File: src/rtl/alu_sequencer.sv
`default_nettype none
// ============================================================================
// Module   : alu_sequencer
// Brief    : Clocked valid/ready front end for the combinational alu: issue,
//            hold for SETTLE cycles, capture, respond. Optional statistics
//            counters are enabled with `define ALU_SEQUENCER_STATS_EN.
// Revision : 1.0  initial release
// ============================================================================
module alu_sequencer #(
  parameter int SIZE   = 8,
  parameter int SETTLE = 1
) (
  input  logic                clk,
  input  logic                reset,
  input  logic                req_valid,
  output logic                req_ready,
  input  logic [3:0]          req_command,
  input  logic [SIZE-1:0]     req_a,
  input  logic [SIZE-1:0]     req_b,
  output logic                resp_valid,
  input  logic                resp_ready,
  output logic [2*SIZE-1:0]   resp_result,
  output logic                resp_overflow,
  output logic                busy,
  output logic                alu_enable,
  output logic [3:0]          alu_command,
  output logic [SIZE-1:0]     alu_a,
  output logic [SIZE-1:0]     alu_b,
  input  logic                alu_overflow,
  input  logic [2*SIZE-1:0]   alu_result
`ifdef ALU_SEQUENCER_STATS_EN
  ,
  input  logic                stats_clr,
  output logic [15:0]         op_count,
  output logic [15:0]         ovf_count
`endif
);

  typedef enum logic [1:0] {
    ST_IDLE = 2'd0,
    ST_EXEC = 2'd1,
    ST_RESP = 2'd2
  } state_t;

  localparam logic [3:0] c_settle_load = 4'(SETTLE - 1);

  state_t      r_state;
  state_t      w_state_next;
  logic [3:0]  r_settle_cnt;
  logic        w_accept;
  logic        w_capture;

  always_comb begin
    w_state_next = r_state;
    w_accept     = 1'b0;
    w_capture    = 1'b0;
    case (r_state)
      ST_IDLE: begin
        if (req_valid) begin
          w_accept     = 1'b1;
          w_state_next = ST_EXEC;
        end
      end
      ST_EXEC: begin
        if (r_settle_cnt == 4'd0) begin
          w_capture    = 1'b1;
          w_state_next = ST_RESP;
        end
      end
      ST_RESP: begin
        if (resp_ready) begin
          w_state_next = ST_IDLE;
        end
      end
      default: w_state_next = ST_IDLE;
    endcase
  end

  assign req_ready  = (r_state == ST_IDLE);
  assign busy       = (r_state != ST_IDLE);
  assign resp_valid = (r_state == ST_RESP);

  always_ff @(posedge clk or posedge reset) begin
    if (reset) begin
      r_state <= ST_IDLE;
    end else begin
      r_state <= w_state_next;
    end
  end

  // Operands stay on the ALU after capture; only enable drops.
  always_ff @(posedge clk or posedge reset) begin
    if (reset) begin
      r_settle_cnt  <= 4'd0;
      alu_enable    <= 1'b0;
      alu_command   <= 4'd0;
      alu_a         <= '0;
      alu_b         <= '0;
      resp_result   <= '0;
      resp_overflow <= 1'b0;
    end else begin
      if (w_accept) begin
        alu_command  <= req_command;
        alu_a        <= req_a;
        alu_b        <= req_b;
        alu_enable   <= 1'b1;
        r_settle_cnt <= c_settle_load;
      end else if (w_capture) begin
        resp_result   <= alu_result;
        resp_overflow <= alu_overflow;
        alu_enable    <= 1'b0;
      end else if (r_state == ST_EXEC) begin
        r_settle_cnt <= r_settle_cnt - 4'd1;
      end
    end
  end

`ifdef ALU_SEQUENCER_STATS_EN
  // Saturating counters; a clear wins over a coincident capture.
  always_ff @(posedge clk or posedge reset) begin
    if (reset) begin
      op_count  <= 16'd0;
      ovf_count <= 16'd0;
    end else if (stats_clr) begin
      op_count  <= 16'd0;
      ovf_count <= 16'd0;
    end else if (w_capture) begin
      if (op_count != 16'hFFFF) begin
        op_count <= op_count + 16'd1;
      end
      if (alu_overflow && (ovf_count != 16'hFFFF)) begin
        ovf_count <= ovf_count + 16'd1;
      end
    end
  end
`endif

endmodule
`default_nettype wire
File: config.mk
export PLATFORM = asap7
export DESIGN_NAME = alu_sequencer
export DESIGN_NICKNAME = d
export VERILOG_FILES = /design/src/rtl/alu_sequencer.sv
export SDC_FILE = /design/constraint.sdc
export NUM_CORES = 1
export LEC_CHECK = 0
export CORE_MARGIN = 1
export CORE_UTILIZATION = 55
export CORNER = TC
export CTS_BUF_LIST = BUFx16f_ASAP7_75t_R
export CTS_CLUSTER_DIAMETER = 10
export DETAILED_ROUTE_END_ITERATION = 6
export DONT_BUFFER_PORTS = 1
export PLACE_DENSITY = 0.7
export SYNTH_ARGS = -nofsm -noshare
export SYNTH_HDL_FRONTEND = slang
export SYNTH_SLANG_ARGS = --single-unit
File: constraint.sdc
# times in ps, capacitances in fF
create_clock -name clk -period 400 [get_ports clk]
set_clock_uncertainty 15 [all_clocks]
set_input_delay 80 -clock clk [delete_from_list [all_inputs] [get_ports clk]]
set_output_delay 80 -clock clk [all_outputs]
set_load 10 [all_outputs]
# Yosys cells after proc, flatten, opt, wreduce, memory -nomap -nowiden
# Index checks and enable logic that the tools add are counted.
word_totals:
  reg_bits: 44
  word_cells: 37
  out_inout_bits: 41
  input_bits: 41
op_classes:
  n_bitwise: 1
  n_reduce_logical: 8
  mux: 13
  n_addsub: 1
  n_eq_ne: 6
ops:
  columns: ["op", "count"]
  rows:
  - ["2-to-1 mux 4 bit", 3]
  - ["2-to-1 mux 1 bit", 6]
  - ["2-to-1 mux 2 bit", 3]
  - ["!= test 2 bit (second input constant)", 3]
  - ["case mux 2 bit (3 select lines)", 1]
  - ["nonzero test 2 bit", 3]
  - ["zero test 4 bit", 1]
  - ["AND reduction 2 bit", 2]
  - ["subtractor 4 x 1 -> 4 bit (second input constant)", 1]
  - ["AND reduction 3 bit", 1]
  - ["equality test 2 x 1 -> 1 bit (second input constant)", 1]
  - ["equality test 2 bit (second input constant)", 1]
  - ["zero test 2 bit", 1]
  - ["!= test 2 x 1 -> 1 bit (second input constant)", 1]
  - ["inverter 1 bit", 1]

# Longest topological paths before layout
# Gate-level depths: netlist of the first run.
depth:
  word_depth: 5
  mapped_depth: 6

# Worst setup path before layout of the first run
# Ideal clock, no wire load.
synth_timing:
  path_type: "register to output"
  from: "reg r_state[1]"
  to: "out req_ready"
  stages_incl_launch_ff: 5
  path_buffers: 2
  required_time_ps: 305.0
  path_slack_ps: 67.5
  arrival_ps: 237.5
  cell_sequence: "DFFASRHQNx1 -> BUFx6f -> BUFx2 -> NAND2x1 -> INVx1"
synth_via:
  elab_chain_cells: 1
synth_lines:
  columns: ["item", "line", "rtl"]
  rows:
  - ["start: declaration", "47", "state_t r_state;"]
  - ["start signal: assignment", "87", "r_state <= w_state_next;"]
  - ["zero test 2 bit", "79", "assign req_ready = (r_state == ST_IDLE);"]
  - ["end: declaration", "16", "output logic req_ready,"]
# No other way between the ends.

# Worst setup path after layout of the first run
# Ends and elaborated chain as after synthesis.

==> impl_metrics.yaml, run 1 <==
status:
  outcome: "completed"
power:
  power_density_nw_per_um2: 22600
  p_comb_share_pct: 51.1
  p_int_uw: 390
  switchingPower_uw: 409
  seqPwrFrac_pct: 31.5
  worst_ir_drop_vdd_uv: 3990
  sw_frac_of_total_pct: 51.2
  clkPwrFrac_pct: 17.4
  leakage_uw: 0.0232
yosys:
  synth_area_per_cell_um2: 0.143
  ys_types: 23
  synth_flop_cell: "DFFASRHQNx1"
  async_reset_ff_share_pct: 100
  netlist_area_um2: 31.3
  yosysWarningCount: 1
  seq_area_frac_synth_pct: 53.3
  synth_seq_cells: 44
  postSynthCellCount: 219
cells_and_area:
  final_cell_mix: "60 x INVx1, 44 x DFFASRHQNx1, 44 x TIEHIx1"
  syn2layout_area_growth_pct: 12.8
  post-route-util_pct: 64.5
  fin_nets: 300
  finalNonFillerCells: 314
  n_antenna_cell: 0
  drive_above_1_share_pct: 23.1
  final_common_cell: "INVx1"
clock_tree:
  post-cts-setup-buffers: 0
  clk_latency_ps: 41
  cts_buffers: 5
  clk_path_buf_depth: 2
  root_buffer: "BUFx16f"
  cts_tree: "done"
  ctsResizeCount: 0
  htree_levels: 2
  hold_buffers: 0
  cts.sinks: 44
  clkSlewWorstSetupHoldPaths_ps: 11
die:
  die_area_um2: 91.0
  initial_core_util_pct: 57.2
  ios: 82
  die_w_um: 9.54
  die_y_um: 9.54
  fp.coreArea_um2: 54.7
  rows: 27
global_routing:
  grt_pass1_vias: 1877
  grt_max_degree: 45
  grt_usage_pct: 7.76
  overflow: 0
  grt_pass1_wl_um: 874
drt:
  drc_errors: 0
  drt-vias-per-instance: 6.25
  wl_m2_um: 199
  routed.top_layer: "M5"
  wl_per_cell_um: 1.80
  wirelength_um: 564
  dr.pass1.iters: 4
  vias: 1963
  wl_m3_um: 247
  ant_nets: 0
  route.m4.wl_um: 58
  drtIter0Drc: 38
worst_setup_path:
  cp.required_ps: 305
  critical_path.max_fanout: 10
  cp-start-kind: "flip-flop"
  rrSetupSlack_ps: 92
  cp-end-kind: "output port"
  crit_type: "reg -> out"
  r2r_end: "alu_a[6]$_DFFE_PP0P_"
  rr_startpoint: "r_state[1]$_DFFE_PP0P_"
  ff2ff_path_depth: 3
  worst_ep_arrival_time_ps: 221
hold_path:
  hold_path_end: "r_state[1]$_DFFE_PP0P_"
  min_from: "resp_ready"
  hold_path_class: "in -> reg"
  worstHoldPathCells: 2
placed_design:
  post-dp-hpwl_um: 407
  io_buffers: 0
  dpl.cell_count: 306
  place_worst_setup_slack_ps: 95.6
  place.gp.congestion: 0.516
timing:
  setup_viol: 0
  min_period_ps: 316
  rsz0062_at_grt: "false"
  slew_viol_final: 0
  slew_headroom_pct: 42.0
  fin_ws_ps: 83.9
  tightestPinTransition_ps: 186
  hold_viol: 0
  fin_tns_setup_ps: 0
  post-route-period-util_pct: 79.0
  clock.fmax_mhz: 3160
  holdWs_ps: 31.2
flow_run:
  cap_violations: 0
-- worst max-delay path, stage by stage (launching register included) --
cell and delay [ps]:
DFFASRHQNx1 100, NAND2x1 38, INVx1 16, BUFx6f 25
-- per-stage QoR --
step           power [uW]  area [um^2]
6_report              799         35.3
4_1_cts               804         35.3
5_1_grt               820         35.3
2_1_floorplan         651         33.2
3_3_place_gp          663         33.5
3_5_place_dp          665         33.5
-- area by class of cell --
cell class / count / area, um^2
Timing Repair Buffer: 4 / 0.408
Clock buffer: 5 / 1.60
Fill cell: 321 / 19.4
Clock inverter: 3 / 0.190
Tap cell: 54 / 1.57
Sequential cell: 44 / 16.7
Tie cell: 44 / 1.92
Inverter: 62 / 2.76
Multi-Input combinational cell: 98 / 10.2
-- metal layers --
metal | vias up | track usage [%]
M3 | 145 | 13.9
M4 | 64 | 3.12
M7 | - | 0
M1 | 711 | -
M2 | 1043 | 16.9
M6 | 0 | 0
M5 | 0 | 4.80
-- synthesized netlist by cell type (3+ instances only) --
cell | number | area [um^2]
AND4x1 | 18 | 1.84
DFFASRHQNx1 | 44 | 16.7
OA21x2 | 20 | 2.04
AND2x2 | 3 | 0.262
BUFx3 | 3 | 0.262
OR2x2 | 20 | 1.75
INVx1 | 61 | 2.67
OR4x1 | 3 | 0.306
BUFx6f | 3 | 0.437
BUFx2 | 6 | 0.437
AOI21x1 | 19 | 2.22
NAND2x1 | 3 | 0.262
-- power by group through the flow --
stage | Sequential [uW] | Clock, uW | Combinational [uW]
after detailed placement | 254 | 0 | 411
after global routing | 255 | 144 | 421
after CTS | 252 | 141 | 412
after floorplan | 243 | 0 | 408
after global placement | 253 | 0 | 409
final | 252 | 139 | 409
-- registers in the layout, indices dropped and copies added, names as in the netlist --
signal and flops:
alu_command 4, r_settle_cnt 4, resp_overflow 1, alu_enable 1
r_state 2, alu_a 8, resp_result 16, alu_b 8
-- logic make-up (layout without fill, tap and decap cells) --
family	count (synthesis)	after routing	share of synthesized area, %
AO/OA/AOI/OAI	46	46	16.5
buffers and inverters	76	74	14.1
other	1	44	0.140
AND/OR/NAND/NOR	52	52	16.0
flip-flops	44	44	53.3
-- worst max path at each step --
stage                      startpoint                    to  slack, ps  cells after the start
2_1_floorplan  r_state[1]$_DFFE_PP0P_             req_ready         67                      4
3_3_place_gp   r_state[1]$_DFFE_PP0P_  alu_b[4]$_DFFE_PP0P_        100                      3
3_5_place_dp   r_state[1]$_DFFE_PP0P_  alu_a[4]$_DFFE_PP0P_         96                      3
4_1_cts        r_state[1]$_DFFE_PP0P_             req_ready         83                      3
5_1_grt        r_state[1]$_DFFE_PP0P_             req_ready         79                      3
6_report       r_state[1]$_DFFE_PP0P_             req_ready         84                      3
No activity file was read; power rests on OpenSTA's default activity.
==> run 2: changes to the inputs <==
==> constraint.sdc (replaced) <==
# times in ps, capacitances in fF
create_clock -name clk -period 330 [get_ports clk]
set_clock_uncertainty 15 [all_clocks]
set_input_delay 66 -clock clk [delete_from_list [all_inputs] [get_ports clk]]
set_output_delay 66 -clock clk [all_outputs]
set_load 10 [all_outputs]
==> impl_metrics.yaml, run 2 (synthesis gave the netlist of run 1 again) <==
status:
  outcome: "completed"
drt:
  ant_nets: 0
  drtIter0Drc: 50
  wl_per_cell_um: 1.78
  dr.pass1.iters: 4
  drc_errors: 0
  wirelength_um: 566
  vias: 1963
  drt-vias-per-instance: 6.17
clock_tree:
  cts_buffers: 5
  cts_tree: "done"
  root_buffer: "BUFx16f"
  clk_path_buf_depth: 2
  hold_buffers: 0
  clk_latency_ps: 40
  cts.sinks: 44
  clkSlewWorstSetupHoldPaths_ps: 10
  post-cts-setup-buffers: 0
  ctsResizeCount: 0
  htree_levels: 2
cells_and_area:
  syn2layout_area_growth_pct: 14.4
  fin_nets: 305
  final_cell_mix: "60 x INVx1, 44 x DFFASRHQNx1, 44 x TIEHIx1"
  final_common_cell: "INVx1"
  n_antenna_cell: 0
  design_area_um2: 35.8
  largest-register: "resp_result"
  multiInputGateArea_um2: 10.2
  fillers: 285
  largest_register_ffs: 16
  reg.largest.list: "resp_result (16), alu_a (8), alu_b (8)"
  drive_above_1_share_pct: 24.2
  ff_latch_area_um2: 16.7
placed_design:
  place.gp.congestion: 0.531
  post_dp_cell_area_um2: 34.1
  io_buffers: 0
  post-dp-hpwl_um: 433
worst_setup_path:
  crit_chain: "BUFx3 > NAND2x1 > INVx1 > BUFx6f"
  worst_ep_arrival_time_ps: 218
  crit_type: "reg -> out"
  cp-start-kind: "flip-flop"
  cp_slowest_stage_delay_ps: 74
  critical_path.max_fanout: 12
  crit_slowest_cell: "DFFASRHQNx1"
  cp-end-kind: "output port"
  cp.required_ps: 249
timing:
  clock.fmax_mhz: 3350
  slew_viol_final: 0
  fin_tns_setup_ps: 0
  hold_viol: 0
  post-route-period-util_pct: 90.6
  min_period_ps: 299
  setup_viol: 0
  slew_headroom_pct: 40.5
  rsz0062_at_grt: "false"
  tightestPinTransition_ps: 190
power:
  leakage_uw: 0.0241
  worst_ir_drop_vdd_uv: 6590
  power_density_nw_per_um2: 27300
die:
  die_w_um: 9.54
  fp.coreArea_um2: 54.7
  rows: 27
  die_y_um: 9.54
  die_area_um2: 91.0
  ios: 82
  initial_core_util_pct: 57.2
global_routing:
  grt_pass1_vias: 1947
  grt_max_degree: 45
  overflow: 0
  grt_pass1_wl_um: 897
  grt_usage_pct: 7.97
flow_run:
  cap_violations: 0
hold_path:
  hold_path_class: "in -> reg"
[run 2: cell types whose count changed in the layout (fill, tap and decap cells not counted), sizes merged]
| cell | previous run | this run |
|---|---|---|
| BUF | 9 | 14 |
| INV | 65 | 64 |
[run 2: worst paths after layout]
check / to / cells past startpoint / from / slack, ps
min in group asynchronous: resp_overflow$_DFFE_PP0P_ / 1 / reset / 33
hold reg to reg: resp_result[10]$_DFFE_PP0P_ / 1 / resp_result[10]$_DFFE_PP0P_ / 42
setup / recovery: req_ready / 4 / r_state[1]$_DFFE_PP0P_ / 31
hold / removal: r_state[1]$_DFFE_PP0P_ / 2 / resp_ready / 19
max in group asynchronous: r_state[1]$_DFFE_PP0P_ / 1 / reset / 223
setup reg to reg: resp_result[3]$_DFFE_PP0P_ / 4 / r_settle_cnt[0]$_DFFE_PP0P_ / 64
[run 2: power breakdown]
part	leakage, uW	internal [uW]	switching [uW]
sequential	0.00808	261	39.8
combinational	0.0133	112	398
clock	0.00266	106	58.7
total	0.0241	480	496
[run 2: final cells by class]
class,count,area share (%)
inverter,62,7.70
tap,54,4.40
clock buffer,5,4.48
tie,44,5.38
multi-input combinational,98,28.4
sequential,44,46.6
timing repair buffer,9,2.69
clock inverter,2,0.326
[run 2: stage by stage]
step / util (%) / hold WS (ps) / setup slack (ps) / total power (uW) / cells
6_report: 65.4 / 19.2 / 31.1 / 976 / 318
5_1_grt: 65.4 / 18.1 / 21.7 / 1000 / 318
4_1_cts: 65.4 / 18.2 / 28.6 / 982 / 318
3_5_place_dp: 62.2 / 43.3 / 63.5 / 817 / 311
3_3_place_gp: 62.2 / 42.8 / 68.8 / 813 / 311
2_1_floorplan: - / 41.2 / 11.5 / 789 / 262
[run 2: worst max-delay path, delay by kind of cell, from the launching register on]
kind,cells,cell delay [ps]
buf+inv,3,80
flops,1,74
simple gates,1,22
[run 2: layer usage]
layer | global-route usage, % | wire length, um | vias up
M1 | - | - | 720
M2 | 14.9 | 185 | 1039
M3 | 16.3 | 271 | 146
M4 | 3.26 | 54 | 58
M5 | 4.75 | 55 | 0
M6 | 0 | 0 | 0
M7 | 0 | 0 | -
==> run 3: changes to the inputs <==
--- a/config.mk
+++ b/config.mk
@@ -13,6 +13,7 @@
 export DETAILED_ROUTE_END_ITERATION = 6
 export DONT_BUFFER_PORTS = 1
 export PLACE_DENSITY = 0.7
+export REMOVE_ABC_BUFFERS = 1
 export SYNTH_ARGS = -nofsm -noshare
 export SYNTH_HDL_FRONTEND = slang
 export SYNTH_SLANG_ARGS = --single-unit
==> impl_metrics.yaml, run 3 (synthesis gave the netlist of run 1 again) <==
drt:
  wirelength_um: 563
  dr.pass1.iters: 2
  drc_errors: 0
  wl_per_cell_um: 1.76
  ant_nets: 0
  drtIter0Drc: 58
  vias: 2015
  drt-vias-per-instance: 6.32
global_routing:
  grt_pass1_wl_um: 888
  grt_usage_pct: 7.86
  grt_max_degree: 45
  overflow: 0
  grt_pass1_vias: 1932
placed_design:
  io_buffers: 0
  post-dp-hpwl_um: 415
  place_worst_setup_slack_ps: 61.9
  place.gp.congestion: 0.518
flow_run:
  cap_violations: 0
cells_and_area:
  fillers: 314
  post-route-util_pct: 65.4
  final_cell_mix: "60 x INVx1, 44 x DFFASRHQNx1, 44 x TIEHIx1"
  n_antenna_cell: 0
  largest-register: "resp_result"
  final_common_cell: "INVx1"
  largest_register_ffs: 16
  syn2layout_area_growth_pct: 14.3
  drive_above_1_share_pct: 24.5
  fin_nets: 305
  reg.largest.list: "resp_result (16), alu_a (8), alu_b (8)"
worst_setup_path:
  worst_ep_arrival_time_ps: 226
  cp.required_ps: 249
  critical_path.max_fanout: 12
  path_delay_family: "flip-flops"
  crit_buf_inv: 2
  r2r_end: "resp_result[13]$_DFFE_PP0P_"
  crit_chain: "NAND2x1 > INVx1 > BUFx6f"
  crit_slowest_cell: "DFFASRHQNx1"
  rrSetupSlack_ps: 65
  rr_startpoint: "r_state[1]$_DFFE_PP0P_"
  crit_type: "reg -> out"
  ff2ff_path_depth: 4
  cp_slowest_stage_delay_ps: 103
  cp-end-kind: "output port"
  cp-start-kind: "flip-flop"
hold_path:
  min_from: "resp_ready"
  worstHoldPathCells: 2
  hold_path_class: "in -> reg"
  hold_path_end: "r_state[1]$_DFFE_PP0P_"
timing:
  hold_viol: 0
  fin_ws_ps: 23.2
  min_period_ps: 307
  slew_headroom_pct: 42.0
  post-route-period-util_pct: 93.0
  setup_viol: 0
  fin_tns_setup_ps: 0
  rsz0062_at_grt: "false"
  slew_viol_final: 0
  clock.fmax_mhz: 3260
  tightestPinTransition_ps: 185
die:
  ios: 82
  die_y_um: 9.54
  initial_core_util_pct: 57.2
  rows: 27
  fp.coreArea_um2: 54.7
  die_w_um: 9.54
  die_area_um2: 91.0
clock_tree:
  htree_levels: 2
  clk_path_buf_depth: 2
  hold_buffers: 0
  cts.sinks: 44
  post-cts-setup-buffers: 0
  clkSlewWorstSetupHoldPaths_ps: 11
  ctsResizeCount: 0
  clk_latency_ps: 41
  cts_buffers: 5
  cts_tree: "done"
  root_buffer: "BUFx16f"
power:
  power_density_nw_per_um2: 27400
  worst_ir_drop_vdd_uv: 5650
  power_uw: 979
  leakage_uw: 0.0239
status:
  outcome: "completed"
## run 3: where the power goes
| group | switching, uW | leakage, uW | internal, uW | total, uW |
|---|---|---|---|---|
| clock | 63.2 | 0.00279 | 108 | 171 |
| combinational | 392 | 0.0130 | 110 | 502 |
| sequential | 44.5 | 0.00808 | 261 | 306 |
## run 3: worst register-to-register path, delay by kind of cell (launching register included)
kind	cells	stage delay (ps)
flops	1	104
buf+inv	2	61
simple gates	1	37
compound gates	1	28
## run 3: worst max-delay path by stage
stage / slack, ps / to / cells past startpoint / startpoint
global placement: 64 / r_state[1]$_DFFE_PP0P_ / 4 / r_state[1]$_DFFE_PP0P_
finish: 23 / req_ready / 3 / r_state[1]$_DFFE_PP0P_
detailed placement: 62 / r_state[1]$_DFFE_PP0P_ / 4 / r_state[1]$_DFFE_PP0P_
global route: 13 / req_ready / 3 / r_state[1]$_DFFE_PP0P_
floorplan: -46 / req_ready / 2 / r_state[1]$_DFFE_PP0P_
CTS: 24 / req_ready / 3 / r_state[1]$_DFFE_PP0P_
## run 3: metal layers
metal,GRT usage (%),wire length (um),vias to the layer above,part of all wire (%)
M2,16.5,186,1080,33
M3,14.7,254,154,45
M4,3.35,66,60,12
M5,4.46,56,0,9.9
M7,0,0,-,0
M1,-,-,721,-
M6,0,0,0,0
## run 3: cell type report
class	instances	area [um^2]	share of cell area (%)
multi-input combinational	98	10.2	28.4
clock inverter	3	0.219	0.611
inverter	62	2.76	7.70
clock buffer	5	1.60	4.48
tap	54	1.57	4.40
tie	44	1.92	5.38
sequential	44	16.7	46.6
timing repair buffer	9	0.846	2.36
## run 3: per-stage QoR
stage          hold slack, ps  instance area (um^2)  std cells
6_report                 19.0                  35.8        319
5_1_grt                  18.2                  35.8        319
4_1_cts                  19.2                  35.8        319
3_5_place_dp             43.1                  33.9        311
3_3_place_gp             43.2                  33.9        311
2_1_floorplan            41.2                  31.5        248
